[src/rtl/uart_tx_core.sv]
// Transmit-only 8N1 UART with an 8-bit memory-mapped slave port.
// TXDATA at 0x0 starts a frame when idle; STATUS at 0x1 reports {busy, ready}.
module uart_tx_core #(
  parameter int CLK_FREQ  = 100_000_000,
  parameter int BAUD_RATE = 115_200
) (
  input  logic       clk_i,
  input  logic       rst_i,
  input  logic [3:0] avms_address_i,
  input  logic       avms_read_i,
  input  logic       avms_write_i,
  input  logic [7:0] avms_writedata_i,
  output logic [7:0] avms_readdata_o,
  output logic       uart_txd_o
);

  localparam int DIV   = CLK_FREQ / BAUD_RATE;
  localparam int CNT_W = (DIV > 1) ? $clog2(DIV) : 1;
  localparam logic [CNT_W-1:0] CNT_MAX = CNT_W'(DIV - 1);

  localparam logic [3:0] ADDR_TXDATA = 4'h0;
  localparam logic [3:0] ADDR_STATUS = 4'h1;

  typedef enum logic [1:0] {
    S_IDLE,
    S_START,
    S_DATA,
    S_STOP
  } state_e;

  state_e           state_q, state_d;
  logic [CNT_W-1:0] baud_cnt_q, baud_cnt_d;
  logic [2:0]       bit_idx_q, bit_idx_d;
  logic [7:0]       shift_q, shift_d;
  logic             txd_q, txd_d;
  logic [7:0]       readdata_q, readdata_d;

  logic tx_ready;
  logic baud_wrap;
  logic write_accept;

  assign tx_ready     = (state_q == S_IDLE);
  assign baud_wrap    = (baud_cnt_q == CNT_MAX);
  assign write_accept = avms_write_i && (avms_address_i == ADDR_TXDATA) && tx_ready;

  // NOTE: sequential state uses non-blocking assignments so every register
  // samples the pre-edge values, independent of statement order.
  always_ff @(posedge clk_i) begin
    if (rst_i) begin
      state_q    <= S_IDLE;
      baud_cnt_q <= '0;
      bit_idx_q  <= '0;
      shift_q    <= '0;
      txd_q      <= 1'b1;
      readdata_q <= '0;
    end else begin
      state_q    <= state_d;
      baud_cnt_q <= baud_cnt_d;
      bit_idx_q  <= bit_idx_d;
      shift_q    <= shift_d;
      txd_q      <= txd_d;
      readdata_q <= readdata_d;
    end
  end

  // NOTE: every combinational output gets a default first, so no path can
  // leave a variable unassigned and infer a latch.
  always_comb begin
    state_d    = state_q;
    baud_cnt_d = baud_wrap ? '0 : baud_cnt_q + 1'b1;
    bit_idx_d  = bit_idx_q;
    shift_d    = shift_q;

    unique case (state_q)
      S_IDLE: begin
        // Counters sit at zero in idle so the first bit is a full DIV long.
        baud_cnt_d = '0;
        bit_idx_d  = '0;
        if (write_accept) begin
          state_d = S_START;
          shift_d = avms_writedata_i;
        end
      end
      S_START: begin
        if (baud_wrap) state_d = S_DATA;
      end
      S_DATA: begin
        if (baud_wrap) begin
          bit_idx_d = bit_idx_q + 3'd1;
          if (bit_idx_q == 3'd7) state_d = S_STOP;
        end
      end
      S_STOP: begin
        if (baud_wrap) state_d = S_IDLE;
      end
      default: state_d = S_IDLE;
    endcase
  end

  // txd is registered from the next state, so the line changes on the same
  // edge as the FSM and stays glitch-free.
  always_comb begin
    txd_d      = 1'b1;
    readdata_d = readdata_q;

    unique case (state_d)
      S_START: txd_d = 1'b0;
      S_DATA:  txd_d = shift_d[bit_idx_d];
      default: txd_d = 1'b1;
    endcase

    if (avms_read_i) begin
      if (avms_address_i == ADDR_STATUS) readdata_d = {6'b0, ~tx_ready, tx_ready};
      else                               readdata_d = 8'h00;
    end
  end

  assign uart_txd_o      = txd_q;
  assign avms_readdata_o = readdata_q;

endmodule

[config.mk]
export PLATFORM = ihp-sg13g2
export DESIGN_NAME = uart_tx_core
export DESIGN_NICKNAME = d
export VERILOG_FILES = /design/src/rtl/uart_tx_core.sv
export SDC_FILE = /design/constraint.sdc
export NUM_CORES = 1
export LEC_CHECK = 0
export BUFFER_PORTS_ARGS = -buffer_cell sg13g2_buf_1
export CAP_MARGIN = 10
export CORE_MARGIN = 25
export CORE_UTILIZATION = 40
export DETAILED_ROUTE_END_ITERATION = 10
export GPL_ROUTABILITY_DRIVEN = 1
export GPL_TIMING_DRIVEN = 0
export PLACE_DENSITY = 0.68
export SETUP_SLACK_MARGIN = 0.2
export SLEW_MARGIN = 20
export SYNTH_ARGS = -nofsm -noshare
export SYNTH_HDL_FRONTEND = slang
export SYNTH_SLANG_ARGS = --single-unit
export TNS_END_PERCENT = 10
[constraint.sdc]
create_clock -name clk_i -period 1.25 [get_ports clk_i]
set_clock_uncertainty 0.05 [all_clocks]
set_input_delay 0.0625 -clock clk_i [delete_from_list [all_inputs] [get_ports clk_i]]
set_output_delay 0.0625 -clock clk_i [all_outputs]
set_load 0.05 [all_outputs]
==> run_results.csv, run 1 <==
group,metric,value,unit
outcome,status,"finished, violations left",
finish,finalNetCount,288,
clocking,clock_latency,0.19,ns
power,power.density,418.7,nW/um^2
floorplanning,ios,25,
global_route,metal2_usage,11.28,%
worst_setup_path,crit_path_start,"state_q[0]",
finish,diodes,0,
sta,finalCriticalPeriod,1.410,ns
worst_setup_path,worstReg2RegStart,"state_q[0]",
global_route,grt_max_degree,9,
sta,fin_crit_sh,112.8,%
finish,fin_util,57.99,%
synthesis,yosys_warnings,1,
finish,drive_above_1_share,20.22,%
global_route,grt.overflow.total,0,
global_route,grt_use_total,4.218,%
synthesis,synth_top_area_share,47.98,%
global_route,top_usage_layer,"Metal2",
sta,setup_slack,-0.1603,ns
global_route,grt_antenna_before_repair,0,
sta,drv_slew,0,
clocking,clockBufferDepth,2,
global_route,grt_pass1_wl,8.229,mm
sta,whs,0.03315,ns
worst_setup_path,rrSetupSlack,-0.16,ns
floorplanning,dieArea,17280,sq um
global_route,metal4_usage,0.07926,%
worst_setup_path,critPathMaxFanout,5,
synthesis,ys_seq_area_share,47.98,%
floorplanning,die_height,131.5,um
route,drt_iter0_markers,78,
floorplanning,core_area,6401,sq um
synthesis,mappedNetlistArea,2654,sq um
finish,multi_input_area,1288,sq um
worst_setup_path,r2r_end,"avms_readdata_o[0]",
floorplanning,fp-row-count,21,
floorplanning,taps,0,
route,drc_errors,0,
synthesis,synth_mux_area_share,1.504,%
sta,drv_fanout,0,
global_route,use_metal3,6.124,%
sta,final-setup-viol-count,3,
finish,register_area,1285,sq um
power,power,1.554,mW
placed_design,io_buffers,17,
sta,rsz0062_at_grt,"yes",
synthesis,synth_top_cell_by_area,"dfrbpq_1",
clocking,cts_tree,"built",
global_route,grt_pass1_vias,1392,
clocking,cts-root-buf,"buf_4",
route,ant_nets,0,
floorplanning,initial_utilization,41.47,%
route,firstDrtPassIters,4,
sta,fmax,0.7091,GHz
sta,setup_tns,-0.3147,ns
worst_setup_path,reg2reg_depth,14,
clocking,clk_pin_slew,0.05,ns
route,routed-via-count,1451,
finish,syn2layout_area_growth,39.85,%
synthesis,syn_avg_cell_area,15.52,sq um
hold_path,hold_class,"input port to register",
floorplanning,die_w,131.5,um
worst_setup_path,arrival,1.43,ns
clocking,htreeDepth,2,
synthesis,yosys.area_share.simple,30.55,%
route,wl,5.303,mm
synthesis,synthXorXnorAreaFrac,4.921,%
synthesis,synth_area_leaders,"dfrbpq_1, nand2_1, nor2_1, a21oi_1, nand4_1",
worst_setup_path,endpoint,"avms_readdata_o[0]",
worst_setup_path,critPathLaunchType,"register",
outcome,violations,"negative setup slack",
route,avgViaCountPerCell,5.335,
route,wl_per_cell,19.50,um
synthesis,synth_comb_area_leader,"simple AND/OR/NAND/NOR gates",
finish,nFillCells,356,
power,ir_worst_vdd,10.55,mV
worst_setup_path,crit_required,1.27,ns
placed_design,gp_congestion,0.4805,
worst_setup_path,end_kind,"register",
power,leakagePower,184.9,nW
run,maxCapViolations,0,
synthesis,synth_compound_area_share,8.886,%
synthesis,synth_cells,171,
sta,slew-limit-headroom,90.74,%
synthesis,ys_ff_latch,26,
clocking,numCtsBuffers,5,
worst_setup_path,worstSetupPathType,"register to register",
sta,tightest_slew,0.2322,ns
synthesis,yosysUniqueCellTypes,32,
clocking,clock-sinks,26,
placed_design,hpwl,3.644,mm
sta,hold_violations,0,
==> stage by stage <==
stage | setup WS, ns | cells | instance area (sq um)
4_1_cts | -0.09931 | 267 | 3585
3_3_place_gp | -0.1989 | 218 | 3006
3_5_place_dp | -0.3386 | 224 | 3050
2_1_floorplan | 0.002489 | 201 | 2883
6_report | -0.1603 | 272 | 3712
5_1_grt | -0.2514 | 272 | 3712
==> cells in the mapped netlist (all sizes together) <==
cell type  number
dfrbpq         26
nand2          23
nor2           22
a21oi          16
buf            13
nand4          10
inv             6
nand2b          5
xnor2           5
and2            4
nand3           4
nor3            4
nor4            4
o21ai           4
xor2            4
nor2b           3
or2             3
a21o            2
a221oi          2
and4            2
mux2            2
nand3b          2
or4             2
and3            1
tiehi           1
tielo           1
==> area by class of cell <==
class	instances	area share, %
plain buffers	13	3.666
clock buffers	5	1.955
clock inverters	2	0.2933
inverters	6	0.8798
multi-input cells	124	34.70
flip-flops and latches	26	34.60
tie cells	32	6.256
repair buffers	64	17.64
==> layer usage <==
metal | vias to the layer above | wire length, um
Metal3 | 52 | 2031
Metal5 | - | 5
Metal4 | 2 | 299
Metal1 | 764 | -
Metal2 | 633 | 2966
==> cells by family after synthesis <==
group / Yosys count
xor gates and xnor gates: 9
and+or+nand+nor: 89
muxes: 2
DFF: 26
other: 2
buffers and inverters: 19
AOI/OAI and AO/OA: 24
==> registers in the layout (all words and copies together) (netlist names) <==
| name | flops |
|---|---|
| uart_txd_o | 1 |
| bit_idx_q | 3 |
| state_q | 2 |
| baud_cnt_q | 10 |
| avms_readdata_o | 2 |
| shift_q | 8 |
==> worst min-delay path by stage <==
stage	depth (start not counted)	from	end
after floorplan	2	avms_writedata_i[0]	shift_q[0]
after global placement	3	avms_writedata_i[1]	shift_q[1]
after detailed placement	2	rst_i	shift_q[2]
after CTS	3	avms_writedata_i[2]	shift_q[2]
after global routing	3	avms_read_i	avms_readdata_o[1]
final	3	avms_address_i[0]	avms_readdata_o[1]
==> power by group <==
| part | switching, mW | internal (mW) |
|---|---|---|
| sequential | 0.00160 | 1.12 |
| combinational | 0.0565 | 0.0452 |
| clock | 0.174 | 0.153 |
==> critical path, stage by stage (launching register included) <==
cell and delay [ns]:
dfrbpq_1 0.17, buf_4 0.08, buf_8 0.08, nor2_2 0.08
buf_1 0.09, buf_1 0.07, buf_1 0.07, buf_1 0.08
buf_1 0.07, buf_1 0.06, buf_1 0.06, buf_1 0.06
buf_1 0.06, nand4_1 0.11, a21oi_1 0.10
==> repair_timing <==
item,CTS,global route
pin swaps,24,21
gates resized for setup,28,14
endpoints found under the hold margin,8,1
setup buffers,28,4
endpoints found under the setup margin,22,23
hold buffers,8,1
==> placed cells by master, fill, tap and decap left out, types with 7 or more instances in the layout <==
cell type      Yosys  layout
tiehi              1      26
buf_8              0       7
buf_2              0       8
dfrbpq_1          26      20
buf_1             10      50
nand2_1           23      18
nand4_1           10      10
inv_1              6       8
nor2_1            21      12
a21oi_1           16      16
dlygate4sd3_1      0       9
buf_4              3       8
nor2_2             1      10
(Power assumes the default switching activity.)
==> run 2, diff against run 1 <==
--- a/config.mk
+++ b/config.mk
@@ -12,10 +12,9 @@
 export DETAILED_ROUTE_END_ITERATION = 10
 export GPL_ROUTABILITY_DRIVEN = 1
 export GPL_TIMING_DRIVEN = 0
-export PLACE_DENSITY = 0.68
+export PLACE_DENSITY = 0.65
 export SETUP_SLACK_MARGIN = 0.2
 export SLEW_MARGIN = 20
 export SYNTH_ARGS = -nofsm -noshare
 export SYNTH_HDL_FRONTEND = slang
 export SYNTH_SLANG_ARGS = --single-unit
-export TNS_END_PERCENT = 10
==> constraint.sdc (replaced) <==
create_clock -name clk_i -period 1.39 [get_ports clk_i]
set_clock_uncertainty 0.05 [all_clocks]
set_input_delay 0.0695 -clock clk_i [delete_from_list [all_inputs] [get_ports clk_i]]
set_output_delay 0.0695 -clock clk_i [all_outputs]
set_load 0.05 [all_outputs]
==> run 2 against run 1 <==
Die area unchanged; final cell count up 1.1%; global-route usage about the same; flip-flop and latch count unchanged; maximum frequency down 5.2%; count of clock-buffer cells in the layout unchanged; critical path type unchanged; the flow still finishes with violations (negative setup slack); worst hold slack worse by 0.0083 ns.
==> run_results.csv, run 2 (same netlist as run 1, synthesis figures left out) <==
group,metric,value,unit
route,avgViaCountPerCell,5.156,
worst_setup_path,worstSetupPathType,"register to register",
route,firstDrtPassIters,4,
clocking,numCtsBuffers,5,
route,ant_nets,0,
clocking,htreeDepth,2,
finish,largest_reg_flops,10,
hold_path,hold_class,"input port to register",
sta,fin_crit_sh,107.0,%
sta,final-setup-viol-count,1,
finish,finalNetCount,291,
worst_setup_path,end_kind,"register",
global_route,grt_pass1_wl,8.344,mm
sta,setup_tns,-0.09749,ns
run,maxCapViolations,0,
finish,reg_top3,"baud_cnt_q: 10 flops, shift_q: 8 flops, bit_idx_q: 3 flops",
sta,drv_slew,0,
worst_setup_path,crit_required,1.41,ns
finish,syn2layout_area_growth,37.94,%
placed_design,io_buffers,17,
finish,layout_commonest_cell,"buf_1",
route,routed-via-count,1418,
sta,fmax,0.6723,GHz
placed_design,hpwl,3.658,mm
finish,drive_above_1_share,18.18,%
global_route,grt_max_degree,9,
sta,drv_fanout,0,
clocking,clock-sinks,26,
power,ir_worst_vdd,4.424,mV
finish,final_cell_mix,"buf_1, tiehi, nand2_1",
clocking,cts_tree,"built",
route,drt_iter0_markers,96,
sta,rsz0062_at_grt,"yes",
route,wl_per_cell,19.24,um
power,power.density,380.6,nW/um^2
floorplanning,ios,25,
global_route,grt_pass1_vias,1366,
finish,diodes,0,
outcome,violations,"negative setup slack",
floorplanning,die_height,131.5,um
sta,finalCriticalPeriod,1.487,ns
worst_setup_path,arrival,1.51,ns
floorplanning,die_w,131.5,um
finish,fin_util,57.20,%
sta,tightest_slew,0.2206,ns
route,drc_errors,0,
finish,final_cell_area,3661,sq um
sta,slew-limit-headroom,91.20,%
worst_setup_path,critPathMaxFanout,4,
clocking,cts-root-buf,"buf_4",
floorplanning,core_area,6401,sq um
route,wl,5.290,mm
floorplanning,dieArea,17280,sq um
clocking,clock_latency,0.19,ns
placed_design,gp_congestion,0.4836,
floorplanning,initial_utilization,41.47,%
global_route,grt.overflow.total,0,
sta,setup_slack,-0.09749,ns
outcome,status,"finished, violations left",
global_route,grt_use_total,4.201,%
clocking,clk_pin_slew,0.05,ns
sta,hold_violations,0,
clocking,clockBufferDepth,2,
floorplanning,fp-row-count,21,
power,leakagePower,186.8,nW
placed_design,place_area,3050,sq um
worst_setup_path,critPathLaunchType,"register",
global_route,grt_antenna_before_repair,0,
finish,nFillCells,358,
power,power,1.394,mW
floorplanning,taps,0,
finish,largest_register,"baud_cnt_q",
run 2: critical path, cell delays in order (launching register included):
cell and delay [ns]:
dfrbpq_2 0.21, and2_1 0.12, nand4_1 0.17, buf_1 0.12, nor4_2 0.14, a221oi_1 0.09, buf_2 0.12, and2_1 0.07
a221oi_1 0.18, a21oi_1 0.10
run 2: timing repair:
item,4_1_cts,5_1_grt
setup endpoints to repair,19,17
endpoints found under the hold margin,8,0
pin swaps,16,10
gates resized for setup,16,16
hold buffers,8,0
setup buffers,24,12
run 2: per-layer routing:
layer | GRT usage, % | up-vias | wire length, um
Metal1 | - | 775 | -
Metal2 | 11.70 | 582 | 3041
Metal3 | 5.799 | 59 | 1971
Metal4 | 0 | 2 | 277
Metal5 | 0 | - | 0
run 2: metrics by stage:
step,setup slack (ns),hold WS (ns),cells
after CTS,0.02241,0.01941,263
after floorplan,0.1425,0.1212,201
after global routing,-0.1460,0.02662,275
final,-0.09749,0.02488,275
after detailed placement,-0.1754,0.1650,224
after global placement,-0.06634,0.1813,218
run 2: path summary, 6_finish.rpt:
| path | from | end | slack (ns) | cells after the start |
|---|---|---|---|---|
| worst max-delay path | baud_cnt_q[6] | uart_txd_o | -0.1 | 9 |
| worst min-delay path | avms_address_i[0] | avms_readdata_o[0] | 0.02 | 3 |
| worst min register to register | baud_cnt_q[0] | baud_cnt_q[0] | 0.25 | 1 |
| worst max register to register | baud_cnt_q[6] | uart_txd_o | -0.1 | 9 |
run 2: power breakdown:
part | internal (mW) | switching [mW]
registers | 1.01 | 0.00138
logic | 0.0340 | 0.0475
clock network | 0.137 | 0.162
run 2: cell type report:
| cell class | count | area [sq um] | share of cell area (%) |
|---|---|---|---|
| clock inverter | 2 | 10.89 | 0.2973 |
| multi-input combinational | 124 | 1281 | 34.99 |
| inverter | 6 | 32.66 | 0.8920 |
| buffer | 13 | 121.6 | 3.320 |
| sequential | 26 | 1286 | 35.13 |
| tie | 32 | 232.2 | 6.343 |
| clock buffer | 5 | 72.58 | 1.982 |
| timing repair buffer | 67 | 624.2 | 17.05 |
==> run 3, diff against run 2 <==
--- a/config.mk
+++ b/config.mk
@@ -13,6 +13,7 @@
 export GPL_ROUTABILITY_DRIVEN = 1
 export GPL_TIMING_DRIVEN = 0
 export PLACE_DENSITY = 0.65
+export REMOVE_ABC_BUFFERS = 1
 export SETUP_SLACK_MARGIN = 0.2
 export SLEW_MARGIN = 20
 export SYNTH_ARGS = -nofsm -noshare
==> run 3 against run 2 <==
The run still ends with negative setup slack unresolved; count of clock-buffer cells in the layout did not move; cell area fell by 8.5%; combinational power fell by 15%; final cell count fell by 12%; worst hold slack got worse by 0.018 ns; clock power fell by 4%; register-to-register slack improved by 0.06 ns; critical path depth fell by 2; sequential power barely moved.
==> run_results.csv, run 3 (same netlist as run 1, synthesis figures left out) <==
group,metric,value,unit
outcome,status,"finished, violations left",
outcome,violations,"negative setup slack",
worst_setup_path,critPathMaxFanout,8,
finish,syn2layout_area_growth,26.18,%
floorplanning,fp-row-count,21,
clocking,cts-root-buf,"buf_4",
power,leakagePower,202.3,nW
finish,fin_cells,243,
clocking,clock-sinks,26,
finish,layout_commonest_cell,"buf_1",
finish,diodes,0,
sta,drv_fanout,0,
worst_setup_path,rrSetupSlack,-0.03,ns
worst_setup_path,worst-path-buf-inv,1,
placed_design,gp_congestion,0.5190,
finish,drive_above_1_share,16.46,%
sta,rsz0062_at_grt,"yes",
clocking,clockBufferDepth,2,
sta,finalCriticalPeriod,1.424,ns
clocking,numCtsBuffers,5,
clocking,clock_latency,0.19,ns
worst_setup_path,crit_path_start,"state_q[0]",
sta,final-setup-viol-count,1,
run,maxCapViolations,0,
sta,whs,0.006809,ns
placed_design,dp_cells,213,
sta,fmax,0.7023,GHz
worst_setup_path,arrival,1.45,ns
route,wl,4.909,mm
route,routed-via-count,1294,
finish,fin_util,52.32,%
worst_setup_path,critPathLaunchType,"register",
power,power,1.371,mW
route,drt_iter0_markers,74,
worst_setup_path,cp_slowest_cell,"or4_2",
floorplanning,taps,0,
sta,fin_crit_sh,102.4,%
placed_design,hpwl,3.502,mm
placed_design,pre_cts_ws,-0.2913,ns
power,ir_worst_vdd,2.696,mV
power,power.density,409.4,nW/um^2
global_route,grt_max_degree,9,
floorplanning,die_height,131.5,um
sta,drv_slew,0,
floorplanning,core_area,6401,sq um
floorplanning,die_w,131.5,um
worst_setup_path,cpLargestDelayFamily,"simple AND/OR/NAND/NOR gates",
sta,setup_slack,-0.03384,ns
sta,slew-limit-headroom,90.80,%
route,avgViaCountPerCell,5.325,
worst_setup_path,worstReg2RegStart,"state_q[0]",
hold_path,min-delay-start,"avms_writedata_i[3]",
worst_setup_path,max_stage_delay,0.26,ns
sta,tightest_slew,0.2307,ns
route,drc_errors,0,
global_route,grt_pass1_wl,7.538,mm
clocking,cts_tree,"built",
global_route,grt.overflow.total,0,
floorplanning,ios,25,
finish,final_cell_mix,"buf_1, tiehi, nand2_1",
route,ant_nets,0,
finish,largest_register,"baud_cnt_q",
placed_design,io_buffers,18,
clocking,htreeDepth,2,
floorplanning,initial_utilization,41.47,%
hold_path,hold_class,"input port to register",
route,firstDrtPassIters,4,
worst_setup_path,end_kind,"register",
global_route,grt_pass1_vias,1298,
global_route,grt_use_total,3.826,%
worst_setup_path,crit_chain,"buf_1, nand2b_2, or4_2, and3_1, and2_1, a221oi_1, a21oi_1",
global_route,grt_antenna_before_repair,0,
finish,reg_top3,"baud_cnt_q: 10 flops, shift_q: 8 flops, bit_idx_q: 3 flops",
worst_setup_path,worstSetupPathType,"register to register",
clocking,clk_pin_slew,0.04,ns
worst_setup_path,crit_required,1.41,ns
finish,finalNetCount,259,
route,wl_per_cell,20.20,um
sta,hold_violations,0,
floorplanning,dieArea,17280,sq um
finish,largest_reg_flops,10,
[run 3: cell count changes in the layout (fill, tap and decap cells not counted), sizes merged]
cell,previous run,this run
dlygate4sd3,8,6
buf,77,47
[run 3: cell type report]
class	count	area, sq um
Clock buffer	5	72.58
Clock inverter	2	10.89
Fill cell	379	3052
Inverter	6	32.66
Multi-Input combinational cell	124	1285
Sequential cell	26	1283
Tie cell	32	232.2
Timing Repair Buffer	48	433.6
[run 3: what timing repair did]
item | CTS | global route
gates resized for setup | 8 | 16
setup buffers | 12 | 5
pin swaps | 13 | 17
endpoints found under the setup margin | 9 | 20
hold buffers | 6 | 0
endpoints found under the hold margin | 6 | 0
[run 3: power by group]
group / total [mW] / switching, mW / internal [mW]
logic: 0.0690 / 0.0444 / 0.0246
clock network: 0.289 / 0.152 / 0.137
registers: 1.01 / 0.00170 / 1.01
total: 1.37 / 0.198 / 1.17
[run 3: worst min-delay path, stage by stage]
cell and delay, ns:
buf_1 0.05, nand2_1 0.04, a21oi_1 0.06
[run 3: final timing paths]
kind	cells past startpoint	endpoint
setup / recovery	7	uart_txd_o
setup reg to reg	7	uart_txd_o
hold reg to reg	1	baud_cnt_q[0]
hold / removal	3	shift_q[3]
[run 3: per-stage QoR]
stage            TNS, ns  instance area (sq um)
2_1_floorplan   -0.04771                   2756
3_3_place_gp     -0.4629                   2887
3_5_place_dp     -0.3443                   2938
4_1_cts        -0.006354                   3241
5_1_grt          -0.1275                   3349
6_report        -0.03384                   3349
[run 3: per-layer routing]
layer	global-route usage, %	vias to the layer above	wire length [um]
Metal5	0	-	0
Metal3	6.022	33	2036
Metal4	0	0	181
Metal2	9.696	549	2691
Metal1	-	712	-
